$ cat src/rtl/tbus_read_sequencer_if.sv
// Bundle of request/acknowledge, TINV enable and receive-data signals
// between the read sequencer and the bus sources / driver banks.
// Handshake: a source holds req[i] high until it sees ack[i] for one cycle;
// rvalid strobes for one cycle with rdata/src valid in that same cycle.
// dbg_state / dbg_ptr expose the sequencer's FSM state and round-robin pointer.
interface tbus_read_sequencer_if #(
  parameter int N = 4,
  parameter int W = 8
);
  localparam int SW = (N > 1) ? $clog2(N) : 1;

  logic [N-1:0]  req;
  logic [N-1:0]  ack;
  logic [N-1:0]  en;
  logic [N-1:0]  nen;
  logic [W-1:0]  bus_in;
  logic [W-1:0]  rdata;
  logic          rvalid;
  logic [SW-1:0] src;
  logic          busy;
  logic [1:0]    dbg_state;
  logic [SW-1:0] dbg_ptr;

  // Sequencer side
  modport master (
    input  req, bus_in,
    output ack, en, nen, rdata, rvalid, src, busy, dbg_state, dbg_ptr
  );

  // Source / driver-bank side
  modport slave (
    output req, bus_in,
    input  ack, en, nen, rdata, rvalid, src, busy, dbg_state, dbg_ptr
  );
endinterface

$ cat src/rtl/tbus_read_sequencer.sv
// Receive-end sequencer for a shared TINV tri-state bus: round-robin
// arbitration, break-before-make EN/nEN generation, and capture of the
// (inverted) bus word with a valid strobe and per-source acknowledge.
module tbus_read_sequencer #(
  parameter int N     = 4,
  parameter int W     = 8,
  parameter int DEAD  = 1,
  parameter int DRIVE = 2
) (
  input logic clk,
  input logic rst,
  tbus_read_sequencer_if.master bus
);
  localparam int SW   = (N > 1) ? $clog2(N) : 1;
  localparam int CMAX = (DEAD > DRIVE) ? DEAD : DRIVE;
  localparam int CW   = $clog2(CMAX + 1);

  typedef enum logic [1:0] {
    ST_IDLE  = 2'd0,
    ST_TURN  = 2'd1,
    ST_DRIVE = 2'd2,
    ST_DONE  = 2'd3
  } state_t;

  state_t        state_q, state_d;
  logic [CW-1:0] cnt_q, cnt_d;
  logic [SW-1:0] grant_q, grant_d;
  logic [SW-1:0] ptr_q, ptr_d;
  logic [W-1:0]  rdata_q, rdata_d;
  logic [SW-1:0] src_q, src_d;
  logic          rvalid_q, rvalid_d;
  logic [N-1:0]  ack_q, ack_d;
  logic          busy_q, busy_d;

  logic          pick_found;
  logic [SW-1:0] pick;

  // Round-robin search: first requesting source at or after ptr (mod N).
  // Scanning offsets high-to-low lets the smallest offset win last.
  always_comb begin
    pick_found = 1'b0;
    pick       = '0;
    for (int i = N - 1; i >= 0; i--) begin
      if (bus.req[(int'(ptr_q) + i) % N]) begin
        pick_found = 1'b1;
        pick       = SW'((int'(ptr_q) + i) % N);
      end
    end
  end

  // Next-state and registered-output logic for the transfer FSM.
  always_comb begin
    state_d  = state_q;
    cnt_d    = cnt_q;
    grant_d  = grant_q;
    ptr_d    = ptr_q;
    rdata_d  = rdata_q;
    src_d    = src_q;
    rvalid_d = 1'b0;
    ack_d    = '0;
    case (state_q)
      ST_IDLE: begin
        if (pick_found) begin
          grant_d = pick;
          cnt_d   = CW'(DEAD);
          state_d = ST_TURN;
        end
      end
      ST_TURN: begin
        if (cnt_q == CW'(1)) begin
          cnt_d   = CW'(DRIVE);
          state_d = ST_DRIVE;
        end else begin
          cnt_d = cnt_q - CW'(1);
        end
      end
      ST_DRIVE: begin
        if (cnt_q == CW'(1)) begin
          // TINV drivers invert, so the true word is the complement.
          rdata_d  = ~bus.bus_in;
          src_d    = grant_q;
          rvalid_d = 1'b1;
          ack_d    = N'(1) << grant_q;
          state_d  = ST_DONE;
        end else begin
          cnt_d = cnt_q - CW'(1);
        end
      end
      ST_DONE: begin
        ptr_d   = (int'(grant_q) == N - 1) ? '0 : grant_q + SW'(1);
        state_d = ST_IDLE;
      end
      default: state_d = ST_IDLE;
    endcase
    busy_d = (state_d != ST_IDLE);
  end

  // State and output registers; reset drops the FSM to IDLE at once,
  // which turns every driver off without waiting for a clock edge.
  always_ff @(posedge clk or posedge rst) begin
    if (rst) begin
      state_q  <= ST_IDLE;
      cnt_q    <= '0;
      grant_q  <= '0;
      ptr_q    <= '0;
      rdata_q  <= '0;
      src_q    <= '0;
      rvalid_q <= 1'b0;
      ack_q    <= '0;
      busy_q   <= 1'b0;
    end else begin
      state_q  <= state_d;
      cnt_q    <= cnt_d;
      grant_q  <= grant_d;
      ptr_q    <= ptr_d;
      rdata_q  <= rdata_d;
      src_q    <= src_d;
      rvalid_q <= rvalid_d;
      ack_q    <= ack_d;
      busy_q   <= busy_d;
    end
  end

  // EN is decoded from registered state and grant only; nEN is its exact
  // complement so the pair can never both be asserted.
  always_comb begin
    bus.en = '0;
    if (state_q == ST_DRIVE) bus.en = N'(1) << grant_q;
  end

  assign bus.nen       = ~bus.en;
  assign bus.ack       = ack_q;
  assign bus.rdata     = rdata_q;
  assign bus.rvalid    = rvalid_q;
  assign bus.src       = src_q;
  assign bus.busy      = busy_q;
  assign bus.dbg_state = state_q;
  assign bus.dbg_ptr   = ptr_q;
endmodule

$ cat src/flat_wrapper.sv
// flat-port wrapper written by rule: the top's interface ports become plain ports
module tbus_read_sequencer_flat 
#(
  parameter int N     = 4,
  parameter int W     = 8,
  parameter int DEAD  = 1,
  parameter int DRIVE = 2
)
  (clk, rst, bus_req, bus_bus_in, bus_ack, bus_en, bus_nen, bus_rdata, bus_rvalid, bus_src, bus_busy, bus_dbg_state, bus_dbg_ptr);
  tbus_read_sequencer_if #(.N(N), .W(W)) bus_i ();
  input logic clk;
  input logic rst;
  input wire logic [$bits(bus_i.req)-1:0] bus_req;
  input wire logic [$bits(bus_i.bus_in)-1:0] bus_bus_in;
  output wire logic [$bits(bus_i.ack)-1:0] bus_ack;
  output wire logic [$bits(bus_i.en)-1:0] bus_en;
  output wire logic [$bits(bus_i.nen)-1:0] bus_nen;
  output wire logic [$bits(bus_i.rdata)-1:0] bus_rdata;
  output wire logic [$bits(bus_i.rvalid)-1:0] bus_rvalid;
  output wire logic [$bits(bus_i.src)-1:0] bus_src;
  output wire logic [$bits(bus_i.busy)-1:0] bus_busy;
  output wire logic [$bits(bus_i.dbg_state)-1:0] bus_dbg_state;
  output wire logic [$bits(bus_i.dbg_ptr)-1:0] bus_dbg_ptr;
  assign bus_i.req = bus_req;
  assign bus_i.bus_in = bus_bus_in;
  assign bus_ack = bus_i.ack;
  assign bus_en = bus_i.en;
  assign bus_nen = bus_i.nen;
  assign bus_rdata = bus_i.rdata;
  assign bus_rvalid = bus_i.rvalid;
  assign bus_src = bus_i.src;
  assign bus_busy = bus_i.busy;
  assign bus_dbg_state = bus_i.dbg_state;
  assign bus_dbg_ptr = bus_i.dbg_ptr;
  tbus_read_sequencer #(.N(N), .W(W), .DEAD(DEAD), .DRIVE(DRIVE)) u_core (.clk(clk), .rst(rst), .bus(bus_i));
endmodule
$ cat config.mk
export PLATFORM = asap7
export DESIGN_NAME = tbus_read_sequencer_flat
export DESIGN_NICKNAME = d
export VERILOG_FILES = /design/src/rtl/tbus_read_sequencer_if.sv /design/src/rtl/tbus_read_sequencer.sv /design/src/flat_wrapper.sv
export SDC_FILE = /design/constraint.sdc
export NUM_CORES = 1
export LEC_CHECK = 0
export ABC_AREA = 1
export BUFFER_PORTS_ARGS = -buffer_cell BUFx2_ASAP7_75t_R
export CORE_ASPECT_RATIO = 0.5
export CORE_UTILIZATION = 53
export CORNER = TC
export DETAILED_ROUTE_END_ITERATION = 7
export PLACE_DENSITY = 0.87
export SYNTH_ARGS = -nofsm -noshare
export SYNTH_HDL_FRONTEND = slang
export SYNTH_SLANG_ARGS = --single-unit
$ cat constraint.sdc
# times in ps, capacitances in fF
create_clock -name clk -period 322 [get_ports clk]
set_clock_uncertainty 15 [all_clocks]
set_input_delay 64.4 -clock clk [delete_from_list [all_inputs] [get_ports clk]]
set_output_delay 64.4 -clock clk [all_outputs]
set_load 5 [all_outputs]
==> impl_metrics.json, run 1 <==
{
  "status": "finished clean",
  "critPathCaptureType": "output pin",
  "synth-seq-cells": 24,
  "layout.area.seq_um2": 9.10,
  "rr_worst_depth": 5,
  "swShare_pct": 48.5,
  "path_cells": "INVx2, NAND2x2, INVx3, AND3x4, INVx1, BUFx2",
  "syn2layout_area_growth_pct": 30.0,
  "finalMaxSlewViolations": 0,
  "crit_family": "flip-flops",
  "r2r-end": "u_core.bus.rdata[0]$_DFFE_PP0P_",
  "via_count": 1448,
  "synth_xor_area_share_pct": 2.42,
  "final.period_utilization_pct": 97.5,
  "setup_viol": 0,
  "ant_nets": 0,
  "path_clk_slew_ps": 42,
  "synthCells": 150,
  "mostFrequentLayoutCell": "BUFx2",
  "hpwl_um": 290,
  "place_congestion": 0.503,
  "h-tree-depth": 1,
  "r2r_start": "u_core.cnt_q[1]$_DFFE_PP0P_",
  "p_clk_share_pct": 6.9,
  "n_antenna_cell": 0,
  "holdPathEnd": "u_core.bus.rdata[7]$_DFFE_PP0P_",
  "drc": 0,
  "multi_input_area_um2": 9.04,
  "synth_fa_ha_area_share_pct": 0,
  "crit_type": "reg2out",
  "cts_tree": "done",
  "critPathLaunchType": "flip-flop",
  "worstMarginPinSlew_ps": 199,
  "die_h_um": 6.33,
  "io_pins": 42,
  "cp.arrival_ps": 235,
  "die_w_um": 10.7,
  "max-vdd-ir-drop_mv": 5.09,
  "slowest_delay_ps": 73,
  "synth_compound_area_share_pct": 15.2,
  "r2r_setup_slack_ps": 50,
  "synth_comb_area_leader": "simple AND/OR/NAND/NOR gates",
  "min-delay-start": "bus_bus_in[7]",
  "cp.required_ps": 243,
  "powerDensity_mw_per_mm2": 21400,
  "synthSimpleGateAreaFrac_pct": 25.8,
  "core-area_um2": 35.0,
  "insertion_delay_ps": 50,
  "fin_nets": 239,
  "routedWlPerCell_um": 1.47,
  "clock.fmax_mhz": 3190,
  "gr-usage-all-layers_pct": 6.61,
  "whs_path_depth": 3,
  "post-route-min-period_ps": 314,
  "synth.avg_cell_area_um2": 0.133,
  "die_area_um2": 67.5,
  "grt_pass1_wl_um": 580,
  "pre_cts_ws_ps": 42.5,
  "cts_buffer_depth": 2,
  "viasPerCell": 5.70,
  "synth.yosys.seq_area_share_pct": 45.7,
  "layout-drive-gt1-share_pct": 36.6,
  "yosysWarnings": 1,
  "pwr-share-seq_pct": 27.5,
  "hold_class": "in2reg",
  "first_iter_violations": 8,
  "critPathSlowestCell": "DFFASRHQNx1",
  "root_buffer": "BUFx2",
  "critPathBufInv": 4,
  "clock-sinks": 24,
  "grt_pass1_vias": 1405,
  "drt_wl_total_um": 373,
  "rows": 15,
  "grt_max_degree": 25,
  "portBuffers": 41,
  "layout_common_cells": "43 x BUFx2, 33 x INVx1, 24 x DFFASRHQNx1, 24 x TIEHIx1, 20 x NOR2x1",
  "power_frac_comb_pct": 65.6,
  "max_slew_margin_pct": 37.8,
  "net-switching-power_mw": 0.269,
  "first_pass_iters": 3,
  "synth_area_um2": 19.9,
  "worst_slack_ps": 8.04,
  "cts_buffers": 3,
  "leakage_nw": 18.2,
  "start_util_pct": 56.9,
  "intPower_mw": 0.285,
  "ys_types": 24,
  "cp_max_fo": 5,
  "final_hold_viol_count": 0,
  "grt_overflow": 0,
  "fin_setup_tns_ps": 0,
  "maxCapViolCount": 0,
  "fillers": 181
}
Yosys cell counts (all sizes together):
library cell / instances / area [µm²]
OR3: 2 / 0.175
OAI22: 1 / 0.146
BUF: 3 / 0.423
NAND2: 16 / 1.63
XOR2: 1 / 0.160
AND2: 11 / 1.08
TIEHI: 1 / 0.0437
NOR2: 21 / 1.90
OA21: 2 / 0.204
INV: 36 / 1.71
AO22: 1 / 0.131
DFFASRHQN: 24 / 9.10
XNOR2: 2 / 0.321
AOI21: 5 / 0.583
AND3: 4 / 0.350
AO21: 13 / 1.14
OAI21: 7 / 0.816
registers in the layout, indices dropped and copies added, names as in the netlist:
register	cells
u_core.grant_q	2
u_core.cnt_q	2
u_core.bus.rdata	8
u_core.bus.dbg_ptr	2
u_core.bus.ack	4
u_core.bus.busy	1
u_core.bus.dbg_state	2
u_core.bus.rvalid	1
u_core.bus.src	2
worst register-to-register path, delay by kind of cell, from the launching register on:
family          cells  stage delay [ps]
flops               1               74
simple gates        2               78
buf+inv             2               65
compound gates      1               27
kinds of logic (layout without fill, tap and decap cells):
logic type      after synthesis  count (layout)
compound gates               29              29
other cells                   1              24
simple gates                 54              54
flops                        24              24
buf+inv                      39              90
xor+xnor                      3               3
metrics by stage:
stage                     instances  hold WS, ps  util [%]  power, mW  instance area (µm²)
after global routing            254         15.3      73.9      0.572                 25.9
after global placement          243         41.5      70.1      0.489                 24.5
after detailed placement        243         44.8      70.1      0.495                 24.5
final                           254         17.3      73.9      0.554                 25.9
after floorplan                 173         39.8         -      0.440                 20.9
after CTS                       250         17.2      71.7      0.538                 25.1
per-layer routing:
| layer | wire [µm] | vias up | GRT usage [%] |
|---|---|---|---|
| M1 | - | 570 | - |
| M2 | 121 | 764 | 12.3 |
| M3 | 199 | 87 | 15.0 |
| M4 | 35 | 27 | 2.32 |
| M5 | 16 | 0 | 2.46 |
| M6 | 0 | 0 | 0 |
| M7 | 0 | - | 0 |
power groups by stage:
| stage | sequential, mW | combinational, mW | clock (mW) |
|---|---|---|---|
| 2_1_floorplan | 0.157 | 0.283 | 0 |
| 3_3_place_gp | 0.158 | 0.331 | 0 |
| 3_5_place_dp | 0.159 | 0.335 | 0 |
| 4_1_cts | 0.153 | 0.347 | 0.0383 |
| 5_1_grt | 0.154 | 0.376 | 0.0412 |
| 6_report | 0.152 | 0.363 | 0.0383 |
area by class of cell:
type	count	area share, %
clock buffer	3	0.846
clock inverter	1	0.282
inverter	36	6.65
multi-input combinational	86	34.9
sequential	24	35.2
tap	30	3.38
tie	24	4.06
timing repair buffer	50	14.7
how the worst max path moves through the flow:
| stage | slack [ps] | depth (start not counted) | from | endpoint |
|---|---|---|---|---|
| 3_3_place_gp | 47 | 6 | u_core.bus.dbg_state[1]$_DFF_PP0_ | bus_nen[0] |
| 3_5_place_dp | 43 | 6 | u_core.bus.dbg_state[1]$_DFF_PP0_ | bus_nen[0] |
| 6_report | 8 | 6 | u_core.bus.dbg_state[1]$_DFF_PP0_ | bus_nen[3] |
| 2_1_floorplan | 18 | 5 | u_core.bus.dbg_state[1]$_DFF_PP0_ | bus_nen[0] |
| 4_1_cts | 2 | 6 | u_core.bus.dbg_state[1]$_DFF_PP0_ | bus_nen[1] |
| 5_1_grt | -2 | 6 | u_core.bus.dbg_state[1]$_DFF_PP0_ | bus_nen[3] |
what timing repair did:
action                                  4_1_cts  5_1_grt
endpoints found under the setup margin        8        7
gates resized for setup                       0        6
hold buffers                                  0        0
setup buffers                                 3        4
hold endpoints to repair                      0        0
pin swaps                                     0        2
No activity file was read; power rests on OpenSTA's default activity.
==> run 2, diff against run 1 <==
- PLACE_DENSITY: 0.87 -> 0.81
==> impl_metrics.json, run 2 (same netlist as run 1, synthesis figures left out) <==
{
  "hold_class": "in2reg",
  "cts_tree": "done",
  "cp.arrival_ps": 234,
  "clock.fmax_mhz": 3200,
  "fin_nets": 236,
  "crit_family": "flip-flops",
  "slowest_delay_ps": 73,
  "gr-usage-all-layers_pct": 6.21,
  "path_clk_slew_ps": 42,
  "insertion_delay_ps": 50,
  "portBuffers": 41,
  "crit_start": "u_core.bus.dbg_state[1]$_DFF_PP0_",
  "crit_type": "reg2out",
  "layout_common_cells": "40 x BUFx2, 33 x INVx1, 24 x DFFASRHQNx1, 24 x TIEHIx1, 20 x NOR2x1",
  "setup_viol": 0,
  "critPathLaunchType": "flip-flop",
  "fin_area_um2": 25.6,
  "final.period_utilization_pct": 97.2,
  "grt_max_degree": 25,
  "first_iter_violations": 47,
  "first_pass_iters": 2,
  "via_count": 1384,
  "largest_reg_flops": 8,
  "die_h_um": 6.33,
  "rr_worst_depth": 6,
  "die_w_um": 10.7,
  "hpwl_um": 265,
  "powerDensity_mw_per_mm2": 21200,
  "total_power_mw": 0.544,
  "layout-drive-gt1-share_pct": 35.7,
  "grt_util_m4_pct": 2.80,
  "routedWlPerCell_um": 1.34,
  "use_m3_pct": 12.7,
  "syn2layout_area_growth_pct": 28.9,
  "grt_pass1_wl_um": 547,
  "post-route-min-period_ps": 313,
  "placed_area_um2": 24.5,
  "critPathBufInv": 4,
  "grt_overflow": 0,
  "worst_slack_ps": 9.03,
  "grt_pass1_vias": 1270,
  "ctsHoldBuffers": 0,
  "root_buffer": "BUFx2",
  "fillers": 206,
  "io_pins": 42,
  "rows": 15,
  "status": "finished clean",
  "r2r_start": "u_core.cnt_q[1]$_DFFE_PP0P_",
  "leakage_nw": 18.0,
  "place_congestion": 0.487,
  "pre_cts_ws_ps": 42.4,
  "path_cells": "INVx2, NAND2x2, INVx3, AND3x1, INVx1, BUFx3",
  "start_util_pct": 56.9,
  "whs_path_depth": 3,
  "cp.depth": 6,
  "rsz0062_at_grt": "no",
  "final_hold_viol_count": 0,
  "critPathCaptureType": "output pin",
  "worstMarginPinSlew_ps": 194,
  "ant_nets": 0,
  "fin_setup_tns_ps": 0,
  "min-delay-start": "bus_bus_in[6]",
  "drt_wl_total_um": 336,
  "max_slew_margin_pct": 39.4,
  "use_m2_pct": 12.6,
  "finish.utilization_pct": 73.3,
  "drc": 0,
  "h-tree-depth": 1,
  "finalMaxSlewViolations": 0,
  "grt_busiest_layer": "M3",
  "core-area_um2": 35.0,
  "mostFrequentLayoutCell": "BUFx2",
  "max-vdd-ir-drop_mv": 4.75,
  "cts_buffers": 3,
  "viasPerCell": 5.51,
  "n_antenna_cell": 0,
  "critPathSlowestCell": "DFFASRHQNx1",
  "cp.required_ps": 243,
  "maxCapViolCount": 0,
  "die_area_um2": 67.5,
  "cts_buffer_depth": 2,
  "r2r_setup_slack_ps": 40,
  "clock-sinks": 24,
  "cp_max_fo": 5
}
-- run 2: cell count changes in the layout (fill, tap and decap cells not counted), sizes merged --
cell / delta
BUF: -3
-- run 2: through the flow --
step	std cells	hold slack, ps
after floorplan	173	39.8
after global placement	243	41.7
after detailed placement	243	42.8
after CTS	250	15.8
after global routing	251	14.4
final	251	16.9
-- run 2: power breakdown --
part	switching, mW	internal (mW)	total (mW)
registers	0.0214	0.131	0.153
clock network	0.0272	0.0110	0.0383
logic	0.214	0.138	0.352
total	0.263	0.280	0.544
-- run 2: layout make-up --
type                       instances  area [µm²]  area share [%]
tap                               30       0.875            3.41
clock inverter                     1      0.0729           0.284
timing repair buffer              47        3.57            13.9
inverter                          36        1.72            6.71
tie                               24        1.05            4.09
sequential                        24        9.10            35.5
clock buffer                       3       0.219           0.853
multi-input combinational         86        9.04            35.2
-- run 2: layer usage --
layer / up-vias / wire length, µm
M1: 564 / -
M5: 0 / 14
M6: 0 / 0
M7: - / 0
M3: 77 / 168
M4: 23 / 35
M2: 720 / 117
-- run 2: final timing paths --
kind                                                    to
min reg2reg                    u_core.cnt_q[1]$_DFFE_PP0P_
min in group asynchronous      u_core.bus.ack[3]$_DFF_PP0_
min                        u_core.bus.rdata[6]$_DFFE_PP0P_
max in group asynchronous    u_core.bus.src[0]$_DFFE_PP0P_
max                                             bus_nen[2]
max reg2reg                    u_core.cnt_q[0]$_DFFE_PP0P_
-- run 2: worst min-delay path, delay by kind of cell --
family                 cells  cell delay, ps
AO/OA/AOI/OAI              1              17
buffers and inverters      1              14
AND/OR/NAND/NOR            1               9
-- run 2: repair_timing --
action	CTS	global route
gates resized for setup	0	9
setup buffers	3	1
gates cloned	0	0
setup endpoints to repair	8	7
pin swaps	0	2
==> run 3, diff against run 2 <==
- CAP_MARGIN: unset -> 20
- SETUP_SLACK_MARGIN: unset -> 20.0
==> impl_metrics.json, run 3 (same netlist as run 1, synthesis figures left out) <==
{
  "status": "finished clean",
  "root_buffer": "BUFx2",
  "clock.fmax_mhz": 3200,
  "layout_common_cells": "37 x BUFx2, 30 x INVx1, 24 x DFFASRHQNx1, 24 x TIEHIx1, 20 x NOR2x1",
  "fin_nets": 237,
  "n_antenna_cell": 0,
  "clock-sinks": 24,
  "syn2layout_area_growth_pct": 31.1,
  "ctsHoldBuffers": 0,
  "viasPerCell": 5.43,
  "min-delay-start": "bus_bus_in[0]",
  "leakage_nw": 19.5,
  "setup_viol": 0,
  "placed_area_um2": 24.6,
  "cts_buffers": 3,
  "grt_pass1_vias": 1370,
  "die_h_um": 6.33,
  "io_pins": 42,
  "routedWlPerCell_um": 1.36,
  "r2r_setup_slack_ps": 47,
  "path_clk_slew_ps": 40,
  "critPathLaunchType": "flip-flop",
  "r2r-end": "u_core.bus.src[1]$_DFFE_PP0P_",
  "grt_max_degree": 25,
  "crit_type": "reg2out",
  "first_pass_iters": 3,
  "cts_tree": "done",
  "critPathSlowestCell": "DFFASRHQNx1",
  "total_power_mw": 0.549,
  "holdPathEnd": "u_core.bus.rdata[0]$_DFFE_PP0P_",
  "mostFrequentLayoutCell": "BUFx2",
  "post-route-min-period_ps": 312,
  "fin_area_um2": 26.1,
  "rr_worst_depth": 7,
  "r2r_start": "u_core.bus.dbg_state[0]$_DFF_PP0_",
  "slowest_delay_ps": 72,
  "cts_buffer_depth": 2,
  "via_count": 1369,
  "ant_nets": 0,
  "first_iter_violations": 24,
  "place_congestion": 0.483,
  "largest_reg_flops": 8,
  "portBuffers": 41,
  "hpwl_um": 276,
  "die_w_um": 10.7,
  "start_util_pct": 56.9,
  "max_slew_margin_pct": 38.9,
  "path_cells": "INVx2, NAND2x1, INVx2, AND3x1, INVx1, BUFx3",
  "rows": 15,
  "maxCapViolCount": 0,
  "worstMarginPinSlew_ps": 196,
  "fin_setup_tns_ps": 0,
  "hold_class": "in2reg",
  "cp_max_fo": 5,
  "cp_common_cell": "INVx2",
  "finalMaxSlewViolations": 0,
  "core-area_um2": 35.0,
  "insertion_delay_ps": 50,
  "cp.required_ps": 243,
  "drc": 0,
  "whs_ps": 18.7,
  "h-tree-depth": 1,
  "final.period_utilization_pct": 97.0,
  "layout-drive-gt1-share_pct": 36.9,
  "die_area_um2": 67.5,
  "critPathCaptureType": "output pin",
  "grt_pass1_wl_um": 583,
  "drt_wl_total_um": 343,
  "final_hold_viol_count": 0,
  "gr-usage-all-layers_pct": 6.72,
  "rsz0062_at_grt": "yes",
  "cp.arrival_ps": 233,
  "powerDensity_mw_per_mm2": 21000,
  "grt_overflow": 0,
  "max-vdd-ir-drop_mv": 4.65,
  "whs_path_depth": 3
}
[run 3: cell types whose count changed in the layout (fill, tap and decap cells not counted), sizes merged]
cell / previous run / this run
BUF: 50 / 51
[run 3: worst max-delay path, delay by kind of cell (launching register included)]
family / cells / cell delay, ps
buf+inv: 4 / 66
flops: 1 / 72
simple gates: 2 / 44
[run 3: final cells by class]
cell class	instances	area (µm²)
well taps	30	0.875
multi-input cells	86	8.98
clock buffers	3	0.219
clock inverters	1	0.0729
flip-flops and latches	24	9.10
tie cells	24	1.05
repair buffers	48	4.05
inverters	36	1.75
fillers	197	8.89
[run 3: repair_timing]
item                                    in CTS  in global routing
endpoints found under the setup margin       8                  8
pin swaps                                    3                  2
resized for setup                           23                  2
setup buffers                                4                  1
[run 3: how the worst max path moves through the flow]
stage	startpoint	to	slack, ps	cells past startpoint
final	u_core.bus.dbg_state[1]$_DFF_PP0_	bus_nen[2]	10	6
after global routing	u_core.bus.dbg_state[1]$_DFF_PP0_	bus_nen[2]	0.4	6
after CTS	u_core.bus.dbg_state[1]$_DFF_PP0_	bus_nen[2]	8	6
after detailed placement	u_core.bus.dbg_state[1]$_DFF_PP0_	bus_nen[1]	42	6
after global placement	u_core.bus.dbg_state[1]$_DFF_PP0_	bus_nen[1]	46	6
after floorplan	u_core.bus.dbg_state[1]$_DFF_PP0_	bus_nen[2]	21	5
[run 3: metrics by stage]
step / utilization (%) / instances / setup WS (ps)
finish: 74.6 / 252 / 9.51
global route: 74.6 / 252 / 0.375
CTS: 74.2 / 251 / 8.00
detailed placement: 70.2 / 243 / 41.6
global placement: 70.2 / 243 / 46.1
floorplan: - / 173 / 21.0
[run 3: routing by layer]
metal	track usage (%)	wire length, µm	vias to the layer above
M1	-	-	566
M2	13.4	115	710
M3	14.0	173	69
M4	2.93	36	24
M5	2.59	17	0
M6	0	0	0
M7	0	0	-
[run 3: power breakdown]
part | switching (mW) | internal, mW | leakage [nW]
Sequential | 0.0213 | 0.131 | 4.01
Clock | 0.0265 | 0.0110 | 0.281
Combinational | 0.216 | 0.143 | 15.2
Total | 0.264 | 0.285 | 19.5
